==> config.mk <==
export PLATFORM = asap7
export DESIGN_NAME = rgmii_tx_ctrl
export DESIGN_NICKNAME = d
export VERILOG_FILES = /design/src/rtl/rgmii_pkg.sv /design/src/rtl/rgmii_tx_ctrl.sv
export SDC_FILE = /design/constraint.sdc
export NUM_CORES = 1
export LEC_CHECK = 0
export BUFFER_PORTS_ARGS = -buffer_cell BUFx4_ASAP7_75t_R
export CORE_ASPECT_RATIO = 0.9
export CORE_MARGIN = 1
export CORE_UTILIZATION = 30
export CORNER = TC
export DETAILED_ROUTE_END_ITERATION = 10
export PLACE_DENSITY = 0.5
export SYNTH_ARGS = -nofsm -noshare
export SYNTH_HDL_FRONTEND = slang
export SYNTH_SLANG_ARGS = --single-unit
export TNS_END_PERCENT = 10
==> constraint.sdc <==
# times in ps, capacitances in fF
create_clock -name SCLK -period 451 [get_ports SCLK]
set_clock_uncertainty 20 [all_clocks]
set_input_delay 67.65 -clock SCLK [delete_from_list [all_inputs] [get_ports SCLK]]
set_output_delay 67.65 -clock SCLK [all_outputs]
set_load 1 [all_outputs]
==> src/rtl/rgmii_pkg.sv <==
// Shared types, framing constants and the byte-wise CRC-32 step for the RGMII
// transmit path.
package rgmii_pkg;

  typedef enum logic [2:0] {
    ST_IDLE  = 3'd0,
    ST_PRE   = 3'd1,
    ST_SFD   = 3'd2,
    ST_DATA  = 3'd3,
    ST_PAD   = 3'd4,
    ST_FCS   = 3'd5,
    ST_IFG   = 3'd6,
    ST_DRAIN = 3'd7
  } state_e;

  localparam logic [7:0]  PREAMBLE_BYTE = 8'h55;
  localparam logic [7:0]  SFD_BYTE      = 8'hD5;
  localparam logic [15:0] PRE_LEN       = 16'd7;
  localparam logic [31:0] CRC_INIT      = 32'hFFFF_FFFF;
  localparam logic [31:0] CRC_POLY      = 32'hEDB8_8320;

  // Reflected CRC-32 over one byte, LSB first; the loop unrolls into 8 steps.
  function automatic logic [31:0] crc32_byte(input logic [31:0] crc, input logic [7:0] data);
    logic [31:0] c;
    c = crc ^ {24'h00_0000, data};
    for (int i = 0; i < 8; i++) begin
      c = c[0] ? ({1'b0, c[31:1]} ^ CRC_POLY) : {1'b0, c[31:1]};
    end
    return c;
  endfunction

endpackage

==> src/rtl/rgmii_tx_ctrl.sv <==
// RGMII transmit framing: preamble/SFD, zero padding, FCS and inter-frame gap,
// presented as registered rising/falling nibble pairs for the DDR output cells.
module rgmii_tx_ctrl
  import rgmii_pkg::*;
#(
  parameter int IFG_BYTES = 12,
  parameter int MIN_BYTES = 60,
  parameter bit PAD_EN    = 1'b1
) (
  input  logic        SCLK,
  input  logic        RST,
  input  logic [7:0]  s_data,
  input  logic        s_valid,
  input  logic        s_last,
  input  logic        s_err,
  output logic        s_ready,
  output logic [3:0]  txd_d0,
  output logic [3:0]  txd_d1,
  output logic        txctl_d0,
  output logic        txctl_d1,
  output logic        busy,
  output logic [15:0] frame_cnt,
  output logic [7:0]  underrun_cnt
);

  localparam logic [15:0] IFG_W = 16'(IFG_BYTES);
  localparam logic [15:0] MIN_W = 16'(MIN_BYTES);

  state_e      state_q, state_d;
  logic [7:0]  data_q, data_d;
  logic        en_q, en_d;
  logic        er_q, er_d;
  logic [31:0] crc_q, crc_d;
  logic [15:0] cnt_q, cnt_d;
  logic [15:0] ifg_q, ifg_d;
  logic [15:0] frame_q, frame_d;
  logic [7:0]  und_q, und_d;
  logic [31:0] fcs_word_s;
  logic [7:0]  fcs_byte_s;

  assign fcs_word_s = ~crc_q;
  assign fcs_byte_s = fcs_word_s[{cnt_q[1:0], 3'b000} +: 8];

  // State, output symbol and counter registers.
  always_ff @(posedge SCLK) begin
    if (RST) begin
      state_q <= ST_IDLE;
      data_q  <= 8'h00;
      en_q    <= 1'b0;
      er_q    <= 1'b0;
      crc_q   <= 32'h0000_0000;
      cnt_q   <= 16'd0;
      ifg_q   <= 16'd0;
      frame_q <= 16'd0;
      und_q   <= 8'd0;
    end else begin
      state_q <= state_d;
      data_q  <= data_d;
      en_q    <= en_d;
      er_q    <= er_d;
      crc_q   <= crc_d;
      cnt_q   <= cnt_d;
      ifg_q   <= ifg_d;
      frame_q <= frame_d;
      und_q   <= und_d;
    end
  end

  // Next-state and next-symbol decode.
  always_comb begin
    state_d = state_q;
    data_d  = 8'h00;
    en_d    = 1'b0;
    er_d    = 1'b0;
    crc_d   = crc_q;
    cnt_d   = cnt_q;
    ifg_d   = ifg_q;
    frame_d = frame_q;
    und_d   = und_q;
    case (state_q)
      ST_IDLE: begin
        if (s_valid) begin
          data_d  = PREAMBLE_BYTE;
          en_d    = 1'b1;
          cnt_d   = 16'd1;
          state_d = ST_PRE;
        end else begin
          state_d = ST_IDLE;
        end
      end
      ST_PRE: begin
        data_d  = PREAMBLE_BYTE;
        en_d    = 1'b1;
        cnt_d   = cnt_q + 16'd1;
        state_d = (cnt_q + 16'd1 >= PRE_LEN) ? ST_SFD : ST_PRE;
      end
      ST_SFD: begin
        data_d  = SFD_BYTE;
        en_d    = 1'b1;
        crc_d   = CRC_INIT;
        cnt_d   = 16'd0;
        state_d = ST_DATA;
      end
      ST_DATA: begin
        if (s_valid) begin
          data_d = s_data;
          en_d   = 1'b1;
          er_d   = s_err;
          crc_d  = crc32_byte(crc_q, s_data);
          cnt_d  = cnt_q + 16'd1;
          if (s_last && PAD_EN && (cnt_q + 16'd1 < MIN_W)) begin
            state_d = ST_PAD;
          end else if (s_last) begin
            cnt_d   = 16'd0;
            state_d = ST_FCS;
          end else begin
            state_d = ST_DATA;
          end
        end else begin
          // Underrun: poison the frame with a tx_er byte and discard the rest.
          en_d    = 1'b1;
          er_d    = 1'b1;
          und_d   = (und_q == 8'hFF) ? und_q : und_q + 8'd1;
          ifg_d   = 16'd0;
          state_d = ST_DRAIN;
        end
      end
      ST_PAD: begin
        en_d  = 1'b1;
        crc_d = crc32_byte(crc_q, 8'h00);
        if (cnt_q + 16'd1 >= MIN_W) begin
          cnt_d   = 16'd0;
          state_d = ST_FCS;
        end else begin
          cnt_d   = cnt_q + 16'd1;
          state_d = ST_PAD;
        end
      end
      ST_FCS: begin
        data_d = fcs_byte_s;
        en_d   = 1'b1;
        cnt_d  = cnt_q + 16'd1;
        if (cnt_q[1:0] == 2'd3) begin
          frame_d = frame_q + 16'd1;
          ifg_d   = 16'd0;
          state_d = ST_IFG;
        end else begin
          state_d = ST_FCS;
        end
      end
      ST_IFG: begin
        ifg_d   = ifg_q + 16'd1;
        state_d = (ifg_q + 16'd1 >= IFG_W) ? ST_IDLE : ST_IFG;
      end
      ST_DRAIN: begin
        // The gap already elapses while the tail of the aborted frame is discarded.
        ifg_d = (ifg_q < IFG_W) ? ifg_q + 16'd1 : ifg_q;
        if (s_valid && s_last) begin
          state_d = (ifg_q + 16'd1 >= IFG_W) ? ST_IDLE : ST_IFG;
        end else begin
          state_d = ST_DRAIN;
        end
      end
      default: begin
        state_d = ST_IDLE;
      end
    endcase
  end

  assign s_ready      = (state_q == ST_DATA) || (state_q == ST_DRAIN);
  assign busy         = (state_q != ST_IDLE);
  assign txd_d0       = data_q[3:0];
  assign txd_d1       = data_q[7:4];
  assign txctl_d0     = en_q;
  assign txctl_d1     = en_q ^ er_q;
  assign frame_cnt    = frame_q;
  assign underrun_cnt = und_q;

endmodule

Word-level counts from Yosys, hierarchy flattened
Index checks and enable logic that the tools add are counted.
{"block": "totals", "wordCells": 115, "out_inout_bits": 36, "inputBits": 13, "ff_bits": 101}
{"block": "classes", "add_sub_neg": 4, "mux": 44, "order_cmp": 5, "reduce_logical": 16, "n_eq_ne": 14, "shift": 1, "bitwise_logic": 22}
{"cell": "two-way mux 32 bit", "n": 17}
{"cell": "inverter 13 -> 14 bit", "n": 16}
{"cell": "two-way mux 16 bit", "n": 8}
{"cell": "case mux 32 bit (3 select lines)", "n": 1}
{"cell": "case mux 16 bit (5 select lines)", "n": 1}
{"cell": "case mux 16 bit (4 select lines)", "n": 1}
{"cell": "adder 16 x 1 -> 16 bit, second input constant", "n": 3}
{"cell": "case mux 8 bit (5 select lines)", "n": 1}
{"cell": "inverter 32 bit", "n": 1}
{"cell": "indexed part select 32 x 6 -> 8 bit", "n": 1}
{"cell": "bitwise XOR 32 x 8 -> 32 bit", "n": 1}
{"cell": "case mux 3 bit (8 select lines)", "n": 1}
{"cell": ">= comparator 16 x 3 -> 1 bit, second input constant", "n": 1}
{"cell": ">= comparator 16 x 4 -> 1 bit, second input constant", "n": 1}
{"cell": ">= comparator 16 x 6 -> 1 bit, second input constant", "n": 1}
{"cell": "< comparator 16 x 4 -> 1 bit, second input constant", "n": 1}
{"cell": "< comparator 16 x 6 -> 1 bit, second input constant", "n": 1}
{"cell": "two-way mux 3 bit", "n": 5}
{"cell": "== test 3 bit, second input constant", "n": 4}
{"cell": "inequality test 2 bit, second input constant", "n": 5}
{"cell": "adder 8 x 1 -> 8 bit, second input constant", "n": 1}
{"cell": "== test 8 bit, second input constant", "n": 1}
{"cell": "two-way mux 8 bit", "n": 1}
{"cell": "two-way mux 7 bit", "n": 1}
{"cell": "other kinds (19)", "n": 31}

Logic depth before layout (Yosys ltp)
Gate-level depths: netlist of run 1.
{"block": "logic_depth", "depth_word": 19, "mapped_depth": 10}

Worst setup path before layout of run 1
No wires, ideal clock.
{"block": "synth_path", "path_kind": "register to register", "startpoint": "reg state_q[2]", "endpoint": "reg frame_q[15] (netlist: frame_cnt[15])", "setup_ps": 21.5, "t_arrival_ps": 398.6, "path_slack_ps": 10.9, "n_path_buf": 1, "required_time_ps": 409.5, "path_stages_with_launch": 9, "cell_sequence": "DFFHQNx1 > BUFx3 > OR3x1 > OR5x1 > OR5x1 > OR4x1 > OR5x1 > OR3x1 > AOI21x1"}
{"block": "synth_between", "elab_chain_cells": 2}
{"element": "from (decl)", "line_no": "rgmii_tx_ctrl.sv:29", "text": "state_e state_q, state_d;"}
{"element": "from (signal assigned)", "line_no": "rgmii_tx_ctrl.sv:57", "text": "state_q <= state_d;"}
{"element": "== test 3 bit", "line_no": "rgmii_tx_ctrl.sv:80", "text": "case (state_q)"}
{"element": "AND reduction 2 bit (no source line)"}
{"element": "to (signal assigned)", "line_no": "rgmii_tx_ctrl.sv:64", "text": "frame_q <= frame_d;"}
{"element": "to (decl)", "line_no": "rgmii_tx_ctrl.sv:36", "text": "logic [15:0] frame_q, frame_d;"}
No other way between the ends.
A chain may end at the register's enable or synchronous reset.

Worst setup path in the final report of run 1
{"block": "layout_path", "startpoint": "reg cnt_q[1]", "endpoint": "reg frame_q[15] (netlist: frame_cnt[15])"}
{"block": "layout_between", "elab_chain_cells": 2}
{"element": "from (decl)", "line_no": "rgmii_tx_ctrl.sv:34", "text": "logic [15:0] cnt_q, cnt_d;"}
{"element": "from (signal assigned)", "line_no": "rgmii_tx_ctrl.sv:62", "text": "cnt_q <= cnt_d;"}
{"element": "== test 2 bit", "line_no": "rgmii_tx_ctrl.sv:143", "text": "if (cnt_q[1:0] == 2'd3) begin"}
{"element": "AND reduction 2 bit (no source line)"}
No other way between the ends.

==> flow_metrics.py, run 1 <==
metrics = {
    "sta": {
        "worst_pin_slew_ps": 168,
        "post-route-period-util": 0.956,
        "maxSlewHeadroom": 0.474,
        "fmax_mhz": 2320,
        "finalSetupTns_ps": 0,
        "hold_slack_ps": 10.5,
        "rsz0062_at_grt": "no",
        "final.min_clock_period_ps": 431,
        "setup_violations": 0,
        "final_max_slew_viol_count": 0,
        "fin_ws_ps": 19.8,
        "hold_violations": 0,
    },
    "power_and_ir_drop": {
        "peakVddDrop_mv": 2.45,
        "power_density_nw_per_um2": 4540,
        "leakagePower_uw": 0.118,
    },
    "logic_synthesis": {
        "synth.avg_cell_area_um2": 0.126,
        "synth_top_area_cell": "DFFHQNx1",
        "synth_area_um2": 108,
        "synth_flop_cell": "DFFHQNx1",
        "synth.distinct_cells": 31,
        "async_flop_share": 0,
        "synth-seq-area-share": 0.273,
        "syn-num-nets": 871,
        "ys_ff_latch": 101,
        "synth_top_area_share": 0.273,
        "ys_top_cells_by_area": "DFFHQNx1 27%, XNOR2x2 16%, NAND2x1 4.1%, OA21x2 4.0%, AO21x1 3.8%",
        "ys_warn_count": 1,
        "netlist_instances": 858,
    },
    "floorplanning": {
        "initial_core_util": 0.304,
        "ios": 49,
        "die_w_um": 22.0,
        "die_area_um2": 440,
        "die_h_um": 20.0,
        "core-area_um2": 355,
        "rows": 66,
    },
    "layout": {
        "area_growth_pct": 8.84,
        "post-route-util": 0.331,
        "fillers": 1666,
        "antenna_cells": 0,
        "multi_input_area_um2": 70.5,
        "finalInstanceArea_um2": 117,
        "layout_common_cells": "110 x XNOR2x2, 101 x DFFHQNx1, 90 x INVx1, 57 x BUFx4, 51 x NAND2x1",
        "final_nets": 904,
        "drive_above_1_share": 0.408,
        "ff_latch_area_um2": 29.5,
        "final_common_cell": "XNOR2x2",
    },
    "placed_design": {
        "gp_congestion": 0.555,
        "placed_area_um2": 115,
        "port_buffers": 48,
        "hpwl_um": 1790,
        "pre_cts_ws_ps": 28.2,
    },
    "clock_network": {
        "clk_pin_slew_ps": 32,
        "cts_root_buf": "BUFx4",
        "clk_path_buf_depth": 2,
        "ctsResizeCount": 0,
        "numCtsBuffers": 9,
        "insertion_delay_ps": 73,
        "cts_tree": "done",
        "ctsHoldBuffers": 0,
        "h-tree-depth": 3,
        "cts_setup_buffers": 0,
        "cts_sinks": 101,
    },
    "routing": {
        "drc": 0,
        "ant_nets": 0,
        "routedWlPerCell_um": 2.46,
        "dr.first_iter.drc_count": 220,
        "dr_total_vias": 7623,
        "top_layer": "M5",
        "drt_wl_total_um": 2530,
        "route.m4.wl_um": 148,
        "dr.pass1.iters": 4,
        "vias_per_cell": 7.42,
        "m2_length_um": 1170,
        "wl_m3_um": 1180,
    },
    "critical_path": {
        "cp-start-kind": "register",
        "worst-setup-path-type": "reg2reg",
        "crit_fanout": 5,
        "required_ps": 487,
        "cp_common_cell": "OR5x1",
        "cp.arrival_ps": 467,
        "crit_path_end_kind": "register",
        "critPathSlowestCell": "OR5x1",
        "path_cells": "OR3x1 > OR5x1 > OR5x1 > OR4x1 > OR5x1 > OR3x1 > AOI21x1",
        "max_stage_delay_ps": 64,
    },
    "global_route": {
        "grt_max_degree": 60,
        "grt_pass1_vias": 6881,
        "grt_pass1_wl_um": 3860,
        "grt_remaining_overflow": 0,
        "grt_usage": 0.0702,
    },
    "outcome": {
        "outcome": "finished clean",
    },
    "min_path": {
        "hold_class": "in2reg",
    },
    "flow_run": {
        "maxCapViolCount": 0,
    },
}
[path summary, 6_finish.rpt]
path / from / slack, ps / end / cells after the start
setup / recovery: cnt_q[1] / 20 / frame_cnt[15] / 7
hold / removal: s_err / 11 / er_q / 2
setup reg to reg: cnt_q[1] / 20 / frame_cnt[15] / 7
hold reg to reg: underrun_cnt[4] / 37 / underrun_cnt[4] / 1
[stage by stage]
stage	power (uW)	instances
after CTS	538	1028
after detailed placement	374	1012
after global routing	549	1028
after floorplan	359	858
after global placement	374	1012
final	533	1028
[routing by layer]
| layer | vias up | GRT usage |
|---|---|---|
| M3 | 285 | 0.133 |
| M4 | 39 | 0.0218 |
| M6 | 0 | 0 |
| M5 | 0 | 0.0112 |
| M2 | 4294 | 0.176 |
| M1 | 3005 | - |
| M7 | - | 0 |
[where the power goes]
part           total (uW)  leakage, uW  switching [uW]  internal [uW]
combinational        96.3       0.0932            46.1           50.2
sequential            266       0.0221            1.32            264
clock                 171      0.00249             102           68.7
[worst max-delay path: cells and delay by family (launching register included)]
family          cells  cell delay [ps]
flops               1               63
compound gates      1               12
simple gates        6              319
[state kept, by name (all words and copies together) (netlist names)]
register      flops
cnt_q            16
ifg_q            16
er_q              1
data_q            8
state_q           3
frame_cnt        16
underrun_cnt      8
txctl_d0          1
crc_q            32
[logic make-up after synthesis]
group                  share of synthesized area
flip-flops                                 0.273
AND/OR/NAND/NOR                            0.221
buffers and inverters                     0.0738
AO/OA/AOI/OAI                              0.230
XOR/XNOR                                   0.202
[Yosys cell counts, drive strengths merged, types with 3 or more instances]
library cell	instances
AO221	21
AOI221	3
OA22	3
AO32	12
DFFHQN	101
OA211	35
AND3	25
BUF	55
OAI21	16
INV	90
AO21	47
OAI22	5
NAND2	51
OR2	24
OR5	11
AOI211	7
OR4	18
XOR2	25
XNOR2	111
NOR2	38
OA21	42
OR3	42
AND4	13
AND2	33
NOR3	3
AOI21	24
[cell type report]
type / count / area share
inverters: 90 / 0.0335
flip-flops and latches: 101 / 0.251
clock buffers: 11 / 0.0125
repair buffers: 77 / 0.0643
multi-input cells: 612 / 0.600
clock inverters: 5 / 0.00583
well taps: 132 / 0.0328
Power figures use the tool's default switching activity.
==> inputs of run 2 (changes only) <==
Settings changed: CORE_UTILIZATION 30 to 56, PLACE_DENSITY 0.5 to 0.81.
==> run 2 against run 1 <==
Compared with the run above: core utilization increased by 29 points; non-clock buffer count decreased by 2; highest routed layer unchanged; register-to-register slack got worse by 9 ps; sequential power about the same; global-route usage increased by 3.3 points; maximum frequency decreased by 2.0%; die area decreased by 43%; design area decreased by 0.87%; clock-buffer cell count increased by 2; final cell count decreased by 3.7%; critical endpoint unchanged; wire length decreased by 15%.
==> flow_metrics.py, run 2 (synthesis gave the netlist of run 1 again) <==
metrics = {
    "routing": {
        "dr.pass1.iters": 4,
        "dr.first_iter.drc_count": 228,
        "m2_length_um": 885,
        "routedWlPerCell_um": 2.17,
        "ant_nets": 0,
        "drc": 0,
        "route.m4.wl_um": 244,
        "dr_total_vias": 7816,
        "wl_m3_um": 981,
        "vias_per_cell": 7.89,
        "drt_wl_total_um": 2150,
    },
    "layout": {
        "fin_cells": 990,
        "layout_common_cells": "110 x XNOR2x2, 101 x DFFHQNx1, 90 x INVx1, 57 x BUFx4, 51 x NAND2x1",
        "drive_above_1_share": 0.407,
        "final_nets": 902,
        "final_common_cell": "XNOR2x2",
        "post-route-util": 0.616,
        "regMostFlops": "crc_q",
        "largest_reg_flops": 32,
        "antenna_cells": 0,
        "area_growth_pct": 7.89,
    },
    "floorplanning": {
        "die_h_um": 15.2,
        "die_w_um": 16.6,
        "core-area_um2": 189,
        "rows": 48,
        "die_area_um2": 252,
        "initial_core_util": 0.571,
        "ios": 49,
    },
    "critical_path": {
        "required_ps": 486,
        "critPathSlowestCell": "OR5x1",
        "crit_buf_inv": 0,
        "worst-setup-path-type": "reg2reg",
        "path_cells": "OR3x1 > OR5x1 > OR5x1 > OR4x1 > OR5x1 > OR3x1 > AOI21x1",
        "cp_top_family": "simple AND/OR/NAND/NOR gates",
        "cp.arrival_ps": 475,
        "crit_fanout": 5,
        "max_stage_delay_ps": 67,
        "crit_path_end_kind": "register",
        "r2r_slack_ps": 11,
        "cp-start-kind": "register",
        "cp_common_cell": "OR5x1",
    },
    "outcome": {
        "outcome": "finished clean",
    },
    "sta": {
        "final_max_slew_viol_count": 0,
        "final.min_clock_period_ps": 440,
        "fin_ws_ps": 11.2,
        "maxSlewHeadroom": 0.567,
        "worst_pin_slew_ps": 138,
        "rsz0062_at_grt": "no",
        "finalSetupTns_ps": 0,
        "fmax_mhz": 2270,
        "post-route-period-util": 0.975,
        "hold_violations": 0,
        "setup_violations": 0,
    },
    "clock_network": {
        "insertion_delay_ps": 70,
        "cts_setup_buffers": 0,
        "h-tree-depth": 3,
        "clk_path_buf_depth": 2,
        "cts_tree": "done",
        "ctsResizeCount": 0,
        "clk_pin_slew_ps": 32,
        "ctsHoldBuffers": 0,
        "cts_sinks": 101,
        "cts_root_buf": "BUFx4",
        "numCtsBuffers": 9,
    },
    "placed_design": {
        "gp_congestion": 0.576,
        "post-place-cells": 974,
        "port_buffers": 48,
        "hpwl_um": 1540,
        "pre_cts_ws_ps": 15.9,
    },
    "global_route": {
        "grt_pass1_wl_um": 3390,
        "grtUsagem2": 0.269,
        "m4_usage": 0.0206,
        "grt_usage": 0.103,
        "grt_remaining_overflow": 0,
        "global_route.usage.m3": 0.191,
        "busiest_layer": "M2",
        "grt_pass1_vias": 6815,
        "grt_max_degree": 39,
    },
    "power_and_ir_drop": {
        "peakVddDrop_mv": 1.69,
        "finalPower_uw": 543,
        "power_density_nw_per_um2": 4660,
        "leakagePower_uw": 0.118,
    },
    "flow_run": {
        "maxCapViolCount": 0,
    },
    "min_path": {
        "hold_class": "in2reg",
    },
}
## run 2: power breakdown
part	switching [uW]	internal, uW
Sequential	0.889	264
Clock	97.5	84.1
Combinational	45.5	50.4
## run 2: area by class of cell
cell class / count / area (um^2)
fill: 994 / 72.5
sequential: 101 / 29.5
tap: 96 / 2.80
multi-input combinational: 612 / 70.5
timing repair buffer: 75 / 7.32
inverter: 90 / 3.94
clock buffer: 13 / 1.84
clock inverter: 3 / 0.583
## run 2: per-layer routing
| layer | part of all wire | vias to the layer above |
|---|---|---|
| M1 | - | 3001 |
| M2 | 0.41 | 4254 |
| M3 | 0.46 | 527 |
| M4 | 0.11 | 34 |
| M5 | 0.016 | 0 |
| M6 | 0 | 0 |
| M7 | 0 | - |
## run 2: worst register-to-register path, delay by kind of cell, from the launching register on
family | cells | stage delay [ps]
compound gates | 1 | 12
flops | 1 | 62
simple gates | 6 | 332
## run 2: final timing paths
path	start	end	cells after the start
max	cnt_q[1]	frame_cnt[15]	7
min	RST	cnt_q[7]	2
max reg2reg	cnt_q[1]	frame_cnt[15]	7
min reg2reg	underrun_cnt[4]	underrun_cnt[4]	1
## run 2: metrics by stage
stage	hold WS [ps]	area, um^2
final	13.3	116
after global routing	12.7	116
after CTS	15.1	116
after detailed placement	40.1	114
after global placement	36.9	114
after floorplan	34.3	108
==> inputs of run 3 (changes only) <==
Settings changed: CORE_UTILIZATION 56 to 65, PLACE_DENSITY 0.81 to 0.88.
Clock period 451 ps to 530 ps, I/O delays scaled along.
==> run 3 against run 2 <==
Compared with the run above: die area shrank 12%; critical endpoint is now cnt_q[2]; first-iteration DRC count grew 26%; largest cell class unchanged; critical path depth grew 1; clock power shrank 20%; register-to-register slack gained 70 ps; via count shrank 0.49%; combinational power shrank 16%; critical path type unchanged.
==> flow_metrics.py, run 3 (synthesis gave the netlist of run 1 again) <==
metrics = {
    "outcome": {
        "outcome": "finished clean",
    },
    "placed_design": {
        "placed_area_um2": 112,
        "port_buffers": 48,
        "post-place-cells": 951,
        "gp_congestion": 0.578,
        "hpwl_um": 1600,
    },
    "clock_network": {
        "cts_sinks": 101,
        "clk_path_buf_depth": 2,
        "numCtsBuffers": 9,
        "cts_tree": "done",
        "cts_setup_buffers": 0,
        "ctsResizeCount": 0,
        "h-tree-depth": 3,
        "clk_pin_slew_ps": 30,
        "insertion_delay_ps": 70,
        "ctsHoldBuffers": 0,
        "cts_root_buf": "BUFx4",
    },
    "critical_path": {
        "cp.arrival_ps": 484,
        "crit_fanout": 23,
        "path_cells": "BUFx3 > OR3x1 > OR5x1 > NOR2x1 > OA22x2 > AOI21x1 > NAND2x1 > AND4x1",
        "worst-setup-path-type": "reg2reg",
        "rr_endpoint": "cnt_q[2]",
        "required_ps": 565,
        "r2r_start": "cnt_q[1]",
        "critPathSlowestCell": "OR5x1",
        "r2r_slack_ps": 82,
        "cp-start-kind": "register",
        "reg2reg_depth": 8,
        "crit_path_end_kind": "register",
        "max_stage_delay_ps": 77,
    },
    "floorplanning": {
        "die_area_um2": 222,
        "die_h_um": 14.2,
        "rows": 44,
        "die_w_um": 15.6,
        "core-area_um2": 161,
        "initial_core_util": 0.670,
        "ios": 49,
    },
    "routing": {
        "vias_per_cell": 8.04,
        "routedWlPerCell_um": 2.29,
        "dr_total_vias": 7778,
        "m2_length_um": 799,
        "dr.pass1.iters": 4,
        "wl_m3_um": 1100,
        "dr.first_iter.drc_count": 288,
        "route.m4.wl_um": 281,
        "ant_nets": 0,
        "drc": 0,
        "drt_wl_total_um": 2210,
    },
    "sta": {
        "finalSetupTns_ps": 0,
        "post-route-period-util": 0.846,
        "hold_violations": 0,
        "fmax_mhz": 2230,
        "final_max_slew_viol_count": 0,
        "final.min_clock_period_ps": 448,
        "maxSlewHeadroom": 0.439,
        "setup_violations": 0,
        "rsz0062_at_grt": "no",
        "worst_pin_slew_ps": 180,
    },
    "layout": {
        "layout_common_cells": "110 x XNOR2x2, 101 x DFFHQNx1, 90 x INVx1, 57 x BUFx4, 51 x NAND2x1",
        "regMostFlops": "crc_q",
        "fin_cells": 967,
        "final_common_cell": "XNOR2x2",
        "drive_above_1_share": 0.397,
        "largest_reg_flops": 32,
        "finalInstanceArea_um2": 114,
        "final_nets": 887,
        "area_growth_pct": 6.04,
        "antenna_cells": 0,
    },
    "min_path": {
        "hold_class": "in2reg",
        "hold_end": "cnt_q[10]",
        "min_path_cells": 2,
        "worstHoldStart": "RST",
    },
    "global_route": {
        "grt_pass1_wl_um": 3500,
        "grt_pass1_vias": 7005,
        "grt_usage": 0.122,
        "grt_max_degree": 42,
        "grt_remaining_overflow": 0,
    },
    "power_and_ir_drop": {
        "power_density_nw_per_um2": 3960,
        "peakVddDrop_mv": 1.64,
        "leakagePower_uw": 0.114,
    },
    "flow_run": {
        "maxCapViolCount": 0,
    },
}
[run 3: area by class of cell]
cell class / count / area, um^2
clock buffers: 13 / 1.75
flip-flops and latches: 101 / 29.5
multi-input cells: 612 / 70.5
inverters: 90 / 3.94
well taps: 88 / 2.57
clock inverters: 3 / 0.277
repair buffers: 60 / 5.95
fillers: 794 / 46.6
[run 3: layer usage]
layer / global-route usage / part of all wire / vias up
M1: - / - / 2971
M2: 0.291 / 0.36 / 4193
M3: 0.251 / 0.50 / 571
M4: 0.0251 / 0.13 / 43
M5: 0.0206 / 0.015 / 0
M6: 0 / 0 / 0
M7: 0 / 0 / -
[run 3: how the worst max path moves through the flow]
| stage | from | endpoint | slack (ps) | cells after the start |
|---|---|---|---|---|
| 2_1_floorplan | state_q[2] | frame_cnt[15] | 90 | 8 |
| 3_3_place_gp | cnt_q[1] | cnt_q[1] | 97 | 8 |
| 3_5_place_dp | cnt_q[1] | cnt_q[1] | 85 | 8 |
| 4_1_cts | cnt_q[1] | cnt_q[2] | 84 | 8 |
| 5_1_grt | cnt_q[1] | cnt_q[2] | 66 | 8 |
| 6_report | cnt_q[1] | cnt_q[2] | 82 | 8 |
[run 3: stage by stage]
step	power [uW]	setup slack, ps	util	hold slack (ps)
3_5_place_dp	317	85.2	0.698	38.0
6_report	454	81.5	0.711	21.7
4_1_cts	452	84.3	0.711	19.1
3_3_place_gp	315	96.7	0.698	36.4
5_1_grt	462	65.9	0.711	18.0
2_1_floorplan	305	89.9	-	34.3
[run 3: report_power, final]
part	internal (uW)	switching [uW]
logic	42.1	38.7
clock network	65.8	80.2
registers	225	1.50
total	333	120
[run 3: critical path: cells and delay by family, from the launching register on]
family | cells | cell delay [ps]
simple gates | 5 | 237
compound gates | 2 | 76
flops | 1 | 59
buf+inv | 1 | 40
